===== config.mk =====
export PLATFORM = asap7
export DESIGN_NAME = gcd_command_parser
export DESIGN_NICKNAME = d
export VERILOG_FILES = /design/src/rtl/gcd_command_parser.sv
export SDC_FILE = /design/constraint.sdc
export NUM_CORES = 1
export LEC_CHECK = 0
export BUFFER_PORTS_ARGS = -buffer_cell BUFx2_ASAP7_75t_R
export CORE_ASPECT_RATIO = 0.75
export CORE_MARGIN = 0.75
export CORE_UTILIZATION = 36
export CORNER = TC
export DETAILED_ROUTE_END_ITERATION = 8
export PLACE_DENSITY_LB_ADDON = 0.08
export SYNTH_ARGS = -nofsm -noshare
export SYNTH_HDL_FRONTEND = slang
export SYNTH_SLANG_ARGS = --single-unit

===== constraint.sdc =====
# times in ps, capacitances in fF
create_clock -name i_clk -period 410 [get_ports i_clk]
set_input_delay 20.5 -clock i_clk [delete_from_list [all_inputs] [get_ports i_clk]]
set_output_delay 20.5 -clock i_clk [all_outputs]
set_load 1 [all_outputs]

===== src/rtl/gcd_command_parser.sv =====
// Frames UART bytes (header, A, B, XOR checksum) into two 16-bit GCD operands,
// validates them, and hands each good command to the engine with a start pulse.
module gcd_command_parser #(
    parameter logic [7:0] HEADER_BYTE    = 8'hA5,
    parameter int         TIMEOUT_CYCLES = 50000,
    parameter int         CNT_WIDTH      = 16
) (
    input  logic        i_clk,
    input  logic        i_reset,
    input  logic        i_rx_valid,
    input  logic [7:0]  i_rx_data,
    input  logic        i_engine_busy,
    output logic [15:0] o_gcd1,
    output logic [15:0] o_gcd2,
    output logic        o_start_gcd,
    output logic        o_frame_error,
    output logic [1:0]  o_error_code,
    output logic [7:0]  o_accepted_count,
    output logic        o_parser_idle
);

    localparam logic [2:0] S_IDLE    = 3'd0;
    localparam logic [2:0] S_A_HI    = 3'd1;
    localparam logic [2:0] S_A_LO    = 3'd2;
    localparam logic [2:0] S_B_HI    = 3'd3;
    localparam logic [2:0] S_B_LO    = 3'd4;
    localparam logic [2:0] S_CHK     = 3'd5;
    localparam logic [2:0] S_CHECK   = 3'd6;
    localparam logic [2:0] S_PENDING = 3'd7;

    localparam logic [1:0] E_OVERRUN  = 2'd0;
    localparam logic [1:0] E_CHECKSUM = 2'd1;
    localparam logic [1:0] E_ZERO     = 2'd2;
    localparam logic [1:0] E_TIMEOUT  = 2'd3;

    // The silent cycle that would bring the counter to TIMEOUT_CYCLES-1 aborts the frame.
    localparam logic [CNT_WIDTH-1:0] TMO_LAST = CNT_WIDTH'(TIMEOUT_CYCLES - 2);

    logic [2:0]           r_state;
    logic [15:0]          r_opA;
    logic [15:0]          r_opB;
    logic [7:0]           r_xor;
    logic [7:0]           r_chk;
    logic [CNT_WIDTH-1:0] r_cnt;
    logic [15:0]          r_gcd1;
    logic [15:0]          r_gcd2;
    logic                 r_start;
    logic                 r_err;
    logic [1:0]           r_code;
    logic [7:0]           r_count;
    logic                 r_idle;

    logic [2:0] w_next;
    logic       w_inFrame;
    logic       w_accept;
    logic       w_timeout;
    logic       w_issue;
    logic       w_err;
    logic [1:0] w_code;

    assign w_inFrame = (r_state >= S_A_HI) && (r_state <= S_CHK);

    always_comb begin
        w_next    = r_state;
        w_accept  = 1'b0;
        w_timeout = 1'b0;
        w_issue   = 1'b0;
        w_err     = 1'b0;
        w_code    = E_OVERRUN;
        case (r_state)
            S_IDLE: begin
                if (i_rx_valid && (i_rx_data == HEADER_BYTE)) begin
                    w_next = S_A_HI;
                end
            end
            S_A_HI, S_A_LO, S_B_HI, S_B_LO, S_CHK: begin
                if (i_rx_valid) begin
                    w_accept = 1'b1;
                    w_next   = r_state + 3'd1;
                end else if (r_cnt == TMO_LAST) begin
                    w_timeout = 1'b1;
                    w_err     = 1'b1;
                    w_code    = E_TIMEOUT;
                    w_next    = S_IDLE;
                end
            end
            S_CHECK: begin
                // A stray byte is an overrun, but the frame verdict still stands.
                if (i_rx_valid) begin
                    w_err  = 1'b1;
                    w_code = E_OVERRUN;
                end
                if (r_xor != r_chk) begin
                    w_err  = 1'b1;
                    w_code = E_CHECKSUM;
                    w_next = S_IDLE;
                end else if ((r_opA == 16'd0) || (r_opB == 16'd0)) begin
                    w_err  = 1'b1;
                    w_code = E_ZERO;
                    w_next = S_IDLE;
                end else if (i_engine_busy) begin
                    w_next = S_PENDING;
                end else begin
                    w_issue = 1'b1;
                    w_next  = S_IDLE;
                end
            end
            default: begin
                if (i_rx_valid) begin
                    w_err  = 1'b1;
                    w_code = E_OVERRUN;
                end
                if (!i_engine_busy) begin
                    w_issue = 1'b1;
                    w_next  = S_IDLE;
                end
            end
        endcase
    end

    always_ff @(posedge i_clk) begin
        if (i_reset) begin
            r_state <= S_IDLE;
            r_opA   <= '0;
            r_opB   <= '0;
            r_xor   <= '0;
            r_chk   <= '0;
            r_cnt   <= '0;
            r_gcd1  <= '0;
            r_gcd2  <= '0;
            r_start <= 1'b0;
            r_err   <= 1'b0;
            r_code  <= E_OVERRUN;
            r_count <= '0;
            r_idle  <= 1'b1;
        end else begin
            r_state <= w_next;
            r_start <= w_issue;
            r_err   <= w_err;
            r_idle  <= (w_next == S_IDLE);
            if (w_err) begin
                r_code <= w_code;
            end
            if (w_issue) begin
                r_gcd1  <= r_opA;
                r_gcd2  <= r_opB;
                r_count <= r_count + 8'd1;
            end
            if (w_inFrame && !w_accept && !w_timeout) begin
                r_cnt <= r_cnt + CNT_WIDTH'(1);
            end else begin
                r_cnt <= '0;
            end
            if (r_state == S_IDLE) begin
                r_xor <= '0;
            end else if (w_accept && (r_state != S_CHK)) begin
                r_xor <= r_xor ^ i_rx_data;
            end
            if (w_accept) begin
                case (r_state)
                    S_A_HI:  r_opA[15:8] <= i_rx_data;
                    S_A_LO:  r_opA[7:0]  <= i_rx_data;
                    S_B_HI:  r_opB[15:8] <= i_rx_data;
                    S_B_LO:  r_opB[7:0]  <= i_rx_data;
                    default: r_chk       <= i_rx_data;
                endcase
            end
        end
    end

    assign o_gcd1           = r_gcd1;
    assign o_gcd2           = r_gcd2;
    assign o_start_gcd      = r_start;
    assign o_frame_error    = r_err;
    assign o_error_code     = r_code;
    assign o_accepted_count = r_count;
    assign o_parser_idle    = r_idle;

endmodule


==> results of run 1 <==
[final timing paths]
check                                          from             endpoint  depth (start not counted)
worst max-delay path                     r_state[1]           o_gcd2[14]                          6
worst min-delay path                        i_reset           r_state[2]                          4
worst max register to register           r_state[1]           o_gcd2[14]                          6
worst min register to register  o_accepted_count[5]  o_accepted_count[5]                          1
[logic make-up after synthesis]
| family | after synthesis |
|---|---|
| flip-flops | 112 |
| AO/OA/AOI/OAI | 105 |
| XOR/XNOR | 23 |
| buffers and inverters | 87 |
| AND/OR/NAND/NOR | 181 |
[per-layer routing]
layer	part of all wire, %	wire length (µm)
M2	47	603
M3	45	575
M4	5.1	66
M5	2.9	37
M6	0	0
M7	0	0
[tightest hold or removal path, cell delays in order]
cell and delay, ps:
BUFx2 13, BUFx2 15, BUFx2 26, NOR2x1 15
[final cells by class]
type,instances,share of cell area [%]
Multi-Input combinational cell,309,42.1
Clock buffer,15,2.85
Sequential cell,112,41.9
Inverter,55,3.11
Tap cell,88,3.30
Timing Repair Buffer,70,6.68
[registers in the layout, summed over array words and instances (netlist names)]
signal,count
o_accepted_count,8
o_error_code,2
o_frame_error,1
o_gcd1,16
o_gcd2,16
o_parser_idle,1
o_start_gcd,1
r_chk,8
r_cnt,16
r_opA,16
r_opB,16
r_state,3
r_xor,8
[per-stage QoR]
stage | cells | setup slack (ps)
after floorplan | 508 | 101
after CTS | 649 | 61.3
after global routing | 649 | 36.1
after detailed placement | 623 | 61.8
final | 649 | 47.4
after global placement | 623 | 62.8
[synthesized netlist by cell type (all sizes together)]
master	instances
AO21	1
AOI211	1
INV	55
AO22	2
NOR2	7
OAI21	9
OR3	16
AND5	5
NAND2	84
AND2	18
DFFHQN	112
BUF	32
AO221	1
OR5	4
XNOR2	11
AOI22	2
OR4	11
AOI21	5
AND4	7
OA21	5
AO31	1
NOR3	2
OA211	77
OR2	5
XOR2	12
AND3	22
OA31	1
[power by group through the flow]
| stage | registers, mW | clock network, mW | logic, mW |
|---|---|---|---|
| final | 0.321 | 0.207 | 0.0133 |
| after global routing | 0.321 | 0.219 | 0.0141 |
| after floorplan | 0.335 | 0 | 0.00613 |
| after detailed placement | 0.335 | 0 | 0.0116 |
| after global placement | 0.335 | 0 | 0.0116 |
| after CTS | 0.321 | 0.212 | 0.0134 |
==> flow_summary.yaml, run 1 <==
run_status:
  status: "complete, no violations"
drt:
  drc: 0
  avgRoutedWirePerCell_um: 1.98
  drtIter0Drc: 93
  vias: 4499
  drt_wl_total_um: 1280
  viasPerCell: 6.93
  first_pass_iters: 3
  ant_nets: 0
logic_synthesis:
  yosys.area_share.simple_pct: 23.6
  synth_area_leaders: "DFFHQNx1 (47%), OA211x2 (13%), NAND2x1 (10%)"
  synth_cell_type_count: 30
  synth-adder-area-share_pct: 0
  synth.largest_area_cell: "DFFHQNx1"
  synth_compound_area_share_pct: 17.9
  synth_xor_area_share_pct: 5.27
  syn_area_um2: 70.2
  syn_inst: 508
  synth_top_area_share_pct: 46.5
  synth_comb_area_leader: "simple AND/OR/NAND/NOR gates"
  synthesis.nets: 520
  ys_seq_area_share_pct: 46.5
  synth_area_per_cell_um2: 0.138
  yosysWarningCount: 1
  ys_seq_elements: 112
worst_hold_path:
  hold_path.class: "in2reg"
global_route:
  top_usage_layer: "M2"
  m4_usage_pct: 2.11
  grtUsagem3_pct: 12.4
  use_m2_pct: 16.4
  grt_max_degree: 65
  grt_overflow: 0
  grt_usage_pct: 6.76
  first_global_vias: 4180
  grt_pass1_wl_um: 2030
timing:
  max_slew.worst_pin.slew_ps: 145
  max_freq_mhz: 2760
  drv_slew: 0
  holdWs_ps: 9.58
  hold_viol: 0
  setup_violations: 0
  skew_ps: 4.93
  min_period_ps: 363
  max_slew_margin_pct: 54.6
  rsz0062_at_grt: "no"
  tns_ps: 0
  fin_crit_sh_pct: 88.4
final_layout:
  syn2layout_area_growth_pct: 10.9
  fillers: 955
  nets: 569
  finish.utilization_pct: 40.7
  layout-drive-gt1-share_pct: 38.3
  multiInputGateArea_um2: 32.8
  final_common_cell: "DFFHQNx1"
  layout_common_cells: "DFFHQNx1 (112), NAND2x1 (84), OA211x2 (77), BUFx2 (70), INVx1 (54)"
  n_antenna_cell: 0
  fin_area_um2: 77.9
  ff_latch_area_um2: 32.7
setup_path:
  cp_data_arrival_time_ps: 417
  worstPathMaxFanout: 64
  startpoint_type: "flip-flop"
  crit_required_ps: 464
  crit_type: "reg2reg"
  cp_num_buf_inv: 1
  reg2reg_slack_ps: 47
  worst_setup_path_end_kind: "flip-flop"
  worst_path_max_delay_cell: "DFFHQNx1"
  worstPathCellList: "NOR2x1 > NAND2x1 > OR3x1 > OAI21x1 > BUFx6f > OA211x2"
  critPathTopFamily: "simple AND/OR/NAND/NOR gates"
  max_stage_delay_ps: 83
placed_design:
  hpwl_um: 884
  placed_area_um2: 74.9
  gp_congestion: 0.531
  port_buffers: 56
clock_tree:
  cts.sinks: 112
  path_clk_slew_ps: 29
  tritoncts.num_buffers: 9
  worstSkewPairLatency_ps: 67
  cts_resized: 0
  root_buffer: "BUFx4"
  ctsLongestPathBuffers: 2
  cts_tree: "built"
  cts_setup_buffers: 0
  postCtsHoldBufs: 11
  h-tree-depth: 3
floorplanning:
  dieArea_um2: 240
  ios: 57
  start_util_pct: 36.7
  placementRows: 44
  die_w_um: 17.6
  coreArea_um2: 191
  die_h_um: 13.6
flow_run:
  cap_violations: 0
power_and_ir_drop:
  power_density_nw_per_um2: 6960
  p_sw_share_pct: 20.6
  pwr-share-clk_pct: 38.3
  pwr-share-seq_pct: 59.2
  netSwitchingPower_mw: 0.111
  p_leak_nw: 78.6
  p_comb_share_pct: 2.5
  intPower_mw: 0.430
  power_mw: 0.542
  ir_worst_vdd_v: 0.00195
(Power assumes the default switching activity.)
==> inputs of run 2 (changes only) <==
--- a/config.mk
+++ b/config.mk
@@ -12,6 +12,7 @@
 export CORNER = TC
 export DETAILED_ROUTE_END_ITERATION = 8
 export PLACE_DENSITY_LB_ADDON = 0.08
+export SLEW_MARGIN = 20
 export SYNTH_ARGS = -nofsm -noshare
 export SYNTH_HDL_FRONTEND = slang
 export SYNTH_SLANG_ARGS = --single-unit
==> constraint.sdc (replaced) <==
# times in ps, capacitances in fF
create_clock -name i_clk -period 440 [get_ports i_clk]
set_input_delay 22 -clock i_clk [delete_from_list [all_inputs] [get_ports i_clk]]
set_output_delay 22 -clock i_clk [all_outputs]
set_load 1 [all_outputs]
==> run 2 against run 1 <==
- die area unchanged
- largest power group unchanged
- final area decreased by 0.19%
- core utilization decreased by 0.076 points
- non-clock buffer count rose by 1
- via count rose by 1.3%
- register-to-register slack better by 26 ps
- maximum frequency decreased by 1.0%
- sequential share of layout area rose by 0.079 points
- worst hold slack better by 2.7 ps
- clock skew is 0.12 ps lower
- critical path depth increased by 1
- count of clock-buffer cells in the layout did not move
==> flow_summary.yaml, run 2 (synthesis gave the netlist of run 1 again) <==
clock_tree:
  root_buffer: "BUFx4"
  cts_resized: 0
  tritoncts.num_buffers: 9
  worstSkewPairLatency_ps: 68
  cts_tree: "built"
  postCtsHoldBufs: 11
  h-tree-depth: 3
  ctsLongestPathBuffers: 2
  cts_setup_buffers: 0
  path_clk_slew_ps: 30
  cts.sinks: 112
setup_path:
  cp_data_arrival_time_ps: 425
  cp_num_buf_inv: 1
  max_stage_delay_ps: 82
  worstPathMaxFanout: 68
  startpoint_type: "flip-flop"
  worst_path_max_delay_cell: "DFFHQNx1"
  worst_setup_path_end_kind: "flip-flop"
  crit_type: "reg2reg"
  crit_required_ps: 499
  worstPathCellList: "NOR2x1 > NAND2x1 > OR3x1 > OAI21x1 > BUFx6f > XNOR2x2 > AND2x2"
  critPathTopFamily: "simple AND/OR/NAND/NOR gates"
drt:
  route.m3.wl_um: 575
  m2_length_um: 612
  vias: 4556
  viasPerCell: 7.00
  drt_wl_total_um: 1300
  ant_nets: 0
  avgRoutedWirePerCell_um: 1.99
  dr_wl_m4_um: 73
  first_pass_iters: 4
  drtIter0Drc: 101
  drc: 0
flow_run:
  cap_violations: 0
floorplanning:
  ios: 57
  start_util_pct: 36.7
  die_h_um: 13.6
  dieArea_um2: 240
  die_w_um: 17.6
  coreArea_um2: 191
  placementRows: 44
placed_design:
  port_buffers: 56
  gp_congestion: 0.542
  hpwl_um: 874
  dp.cells: 622
timing:
  max_slew_margin_pct: 47.2
  min_period_ps: 366
  drv_slew: 0
  skew_ps: 4.82
  max_slew.worst_pin.slew_ps: 169
  max_freq_mhz: 2730
  hold_viol: 0
  setup_violations: 0
  fin_crit_sh_pct: 83.3
  rsz0062_at_grt: "no"
  tns_ps: 0
global_route:
  grt_pass1_wl_um: 2050
  grt_max_degree: 82
  grt_overflow: 0
  first_global_vias: 4218
  grt_usage_pct: 6.81
final_layout:
  syn2layout_area_growth_pct: 10.7
  layout_common_cells: "DFFHQNx1 (112), NAND2x1 (84), OA211x2 (77), BUFx2 (69), INVx1 (54)"
  instances_no_fill: 651
  layout-drive-gt1-share_pct: 38.5
  nets: 570
  final_common_cell: "DFFHQNx1"
  n_antenna_cell: 0
power_and_ir_drop:
  p_leak_nw: 78.3
  power_density_nw_per_um2: 6010
  ir_worst_vdd_v: 0.00298
worst_hold_path:
  hold_path.class: "in2reg"
run_status:
  status: "complete, no violations"
-- run 2: changes by cell type in the layout (fill, tap and decap cells not counted), sizes merged --
cell	before	now
BUF	85	86
INV	55	56
-- run 2: worst min-delay path, stage by stage --
cell and delay [ps]:
BUFx2 13, BUFx2 15, BUFx2 27, NOR2x1 16
-- run 2: path summary, 6_finish.rpt --
kind	from	to	slack, ps	cells past startpoint
worst max-delay path	r_state[1]	o_accepted_count[0]	74	7
worst min-delay path	i_reset	r_state[2]	12	4
worst max register to register	r_state[1]	o_accepted_count[0]	74	7
worst min register to register	o_accepted_count[5]	o_accepted_count[5]	60	1
-- run 2: layout make-up --
class	count	area, µm²
repair buffers	71	5.64
well taps	88	2.57
inverters	55	2.42
flip-flops and latches	112	32.7
clock inverters	1	0.102
multi-input cells	309	32.8
fillers	974	113
clock buffers	15	1.53
-- run 2: report_power, final --
part / internal, mW / switching, mW / total, mW
registers: 0.299 / 0.0000850 / 0.299
logic: 0.00459 / 0.00887 / 0.0135
clock network: 0.0595 / 0.0952 / 0.155
-- run 2: metal layers --
metal | track usage (%) | part of all wire, %
M2 | 17.0 | 47
M3 | 12.5 | 44
M4 | 1.91 | 5.6
M5 | 1.86 | 2.6
M6 | 0 | 0
M7 | 0 | 0
-- run 2: through the flow --
| step | util, % | total power [mW] | setup WS [ps] | hold slack [ps] | area (µm²) |
|---|---|---|---|---|---|
| after detailed placement | 39.1 | 0.323 | 107 | 59.5 | 74.8 |
| after floorplan | - | 0.318 | 131 | 41.4 | 70.2 |
| final | 40.7 | 0.467 | 73.6 | 12.3 | 77.7 |
| after global routing | 40.7 | 0.479 | 66.4 | 8.93 | 77.7 |
| after CTS | 40.4 | 0.471 | 107 | 9.76 | 77.2 |
| after global placement | 39.1 | 0.323 | 104 | 59.9 | 74.8 |
==> inputs of run 3 (changes only) <==
--- a/config.mk
+++ b/config.mk
@@ -5,6 +5,7 @@
 export SDC_FILE = /design/constraint.sdc
 export NUM_CORES = 1
 export LEC_CHECK = 0
+export ABC_AREA = 1
 export BUFFER_PORTS_ARGS = -buffer_cell BUFx2_ASAP7_75t_R
 export CORE_ASPECT_RATIO = 0.75
 export CORE_MARGIN = 0.75
==> constraint.sdc (replaced) <==
# times in ps, capacitances in fF
create_clock -name i_clk -period 320 [get_ports i_clk]
set_input_delay 16 -clock i_clk [delete_from_list [all_inputs] [get_ports i_clk]]
set_output_delay 16 -clock i_clk [all_outputs]
set_load 1 [all_outputs]
==> run 3 against run 2 <==
- critical path type unchanged
- register-to-register slack lost 59 ps
- worst hold slack lost 2.6 ps
- combinational power is 130% higher
- critical endpoint unchanged
- maximum frequency grew 20%
- final area grew 28%
- largest power group unchanged
==> flow_summary.yaml, run 3 <==
run_status:
  status: "complete, no violations"
floorplanning:
  dieArea_um2: 299
  ios: 57
  die_w_um: 19.7
  die_h_um: 15.2
  coreArea_um2: 246
  placementRows: 50
  start_util_pct: 36.5
clock_tree:
  ctsLongestPathBuffers: 2
  cts.sinks: 112
  tritoncts.num_buffers: 9
  h-tree-depth: 3
  path_clk_slew_ps: 40
  cts_tree: "built"
  worstSkewPairLatency_ps: 74
  root_buffer: "BUFx4"
setup_path:
  worstPathCellList: "XOR2x1 > NOR2x2 > NAND2x2 > NOR2x2 > NAND2x2 > OAI21x1 > NAND2x2 > BUFx3 > AND2x2 > NOR2x1"
  path_common_cell: "NAND2x2"
  max_stage_delay_ps: 72
  crit_type: "reg2reg"
  worst_setup_path_end_kind: "flip-flop"
  worst_path_max_delay_cell: "DFFHQNx1"
  worstPathMaxFanout: 10
  critPathTopFamily: "simple AND/OR/NAND/NOR gates"
  cp_num_buf_inv: 1
  startpoint_type: "flip-flop"
  cp_data_arrival_time_ps: 375
  crit_required_ps: 389
final_layout:
  multiInputGateArea_um2: 48.1
  final_common_cell: "DFFHQNx1"
  layout-drive-gt1-share_pct: 35.3
  fillers: 1200
  nets: 788
  syn2layout_area_growth_pct: 11.2
  ff_latch_area_um2: 32.7
  n_antenna_cell: 0
  layout_common_cells: "DFFHQNx1 (112), INVx1 (109), NAND2x1 (97), BUFx2 (76), NOR2x1 (61)"
  fin_area_um2: 99.7
logic_synthesis:
  synth_area_leaders: "DFFHQNx1 (36%), NAND2x1 (9.5%), NOR2x1 (6.0%)"
  ys_seq_elements: 112
  synthesis.nets: 700
  synth_area_per_cell_um2: 0.130
  yosys.area_share.simple_pct: 34.1
  yosysWarningCount: 1
  syn_inst: 688
  synth.largest_area_cell: "DFFHQNx1"
  synth_cell_type_count: 30
  synth_xor_area_share_pct: 5.82
  synth_top_area_share_pct: 36.4
  synthFlopType: "DFFHQNx1"
  syn_area_um2: 89.7
  synth_compound_area_share_pct: 13.7
  async_reset_ff_share_pct: 0
  synth_comb_area_leader: "simple AND/OR/NAND/NOR gates"
  ys_seq_area_share_pct: 36.4
  yosysMostFrequentCell: "DFFHQNx1"
  synth-adder-area-share_pct: 0
  synthTopCellsByCount: "DFFHQNx1 (112), INVx1 (110), NAND2x1 (97)"
power_and_ir_drop:
  p_sw_share_pct: 25.1
  pwr-share-seq_pct: 58.5
  power_density_nw_per_um2: 7040
  ir_worst_vdd_v: 0.00285
  p_leak_nw: 102
  p_comb_share_pct: 4.5
  pwr-share-clk_pct: 37.1
  netSwitchingPower_mw: 0.176
  intPower_mw: 0.525
flow_run:
  cap_violations: 0
drt:
  first_pass_iters: 5
  ant_nets: 0
  vias: 5580
  avgRoutedWirePerCell_um: 1.88
  drc: 0
  drtIter0Drc: 125
  drt_wl_total_um: 1660
  viasPerCell: 6.33
timing:
  max_slew.worst_pin.slew_ps: 146
  skew_ps: 9.06
  max_slew_margin_pct: 54.5
  rsz0062_at_grt: "no"
  setup_violations: 0
  max_freq_mhz: 3270
  tns_ps: 0
  drv_slew: 0
  min_period_ps: 306
  hold_viol: 0
  fin_crit_sh_pct: 95.5
global_route:
  grt_max_degree: 73
  grt_pass1_wl_um: 2630
  grt_usage_pct: 6.99
  first_global_vias: 5323
  grt_overflow: 0
placed_design:
  placed_area_um2: 95.1
  gp_congestion: 0.538
  port_buffers: 56
  hpwl_um: 1190
worst_hold_path:
  hold_path.class: "in2reg"
-- run 3: cell count changes in the layout (fill, tap and decap cells not counted), sizes merged, moves of 6 or more --
cell   previous run  this run
OR4              11         3
AND2             18        38
OR3              16        10
BUF              86       120
AOI21             5        17
NOR2              7        86
NOR3              2         9
INV              56       118
OA211            77        40
AND3             22        16
NAND3             0        15
NAND2            84       108
OAI21             9        39
-- run 3: timing repair --
action                     in CTS  in global routing
setup buffers                   0                  9
hold buffers                   20                  0
resized for setup               0                  1
hold endpoints to repair       29                  0
setup endpoints to repair       0                 12
-- run 3: power groups by stage --
stage	logic (mW)	clock network [mW]	registers, mW
2_1_floorplan	0.0208	0	0.429
3_3_place_gp	0.0271	0	0.429
3_5_place_dp	0.0270	0	0.429
4_1_cts	0.0314	0.265	0.410
5_1_grt	0.0330	0.276	0.410
6_report	0.0313	0.260	0.410
-- run 3: stage by stage --
step,utilization [%],total power [mW],setup slack (ps),hold WS [ps],cells
after global routing,40.6,0.719,0.621,6.85,881
after detailed placement,38.7,0.456,11.6,56.0,836
after global placement,38.7,0.457,16.8,56.0,836
after CTS,40.2,0.707,8.92,6.27,872
after floorplan,-,0.450,12.3,35.4,688
final,40.6,0.702,14.3,9.74,881
-- run 3: final cells by class --
class	count	area share, %
Inverter	114	5.08
Clock buffer	11	1.57
Multi-Input combinational cell	430	48.2
Sequential cell	112	32.8
Timing Repair Buffer	109	8.72
Tap cell	100	2.93
Clock inverter	5	0.731
-- run 3: kinds of logic (layout without fill, tap and decap cells) --
kind of cell / count (synthesis) / count (layout)
simple gates: 291 / 291
buf+inv: 146 / 239
flops: 112 / 112
compound gates: 107 / 107
xor+xnor: 32 / 32
-- run 3: path summary, 6_finish.rpt --
check / cells past startpoint / to / startpoint / slack [ps]
worst min-delay path: 4 / r_opA[7] / i_rx_data[7] / 10
worst min register to register: 1 / r_cnt[14] / r_cnt[14] / 60
worst max-delay path: 10 / o_accepted_count[0] / r_xor[3] / 14
worst max register to register: 10 / o_accepted_count[0] / r_xor[3] / 14
-- run 3: worst reg2reg max path, delay by kind of cell, from the launching register on --
| family | cells | stage delay, ps |
|---|---|---|
| buffers and inverters | 1 | 48 |
| xor gates and xnor gates | 1 | 32 |
| AOI/OAI and AO/OA | 1 | 17 |
| and+or+nand+nor | 7 | 135 |
| DFF | 1 | 72 |
-- run 3: per-layer routing --
layer  share of wire [%]  GRT usage [%]  wire (µm)  up-vias
M5                   2.6           1.75         43        0
M3                    43           12.4        709      204
M7                     0              0          0        -
M6                     0              0          0        0
M4                   6.3           2.23        105       43
M1                     -              -          -     2300
M2                    48           18.0        800     3033
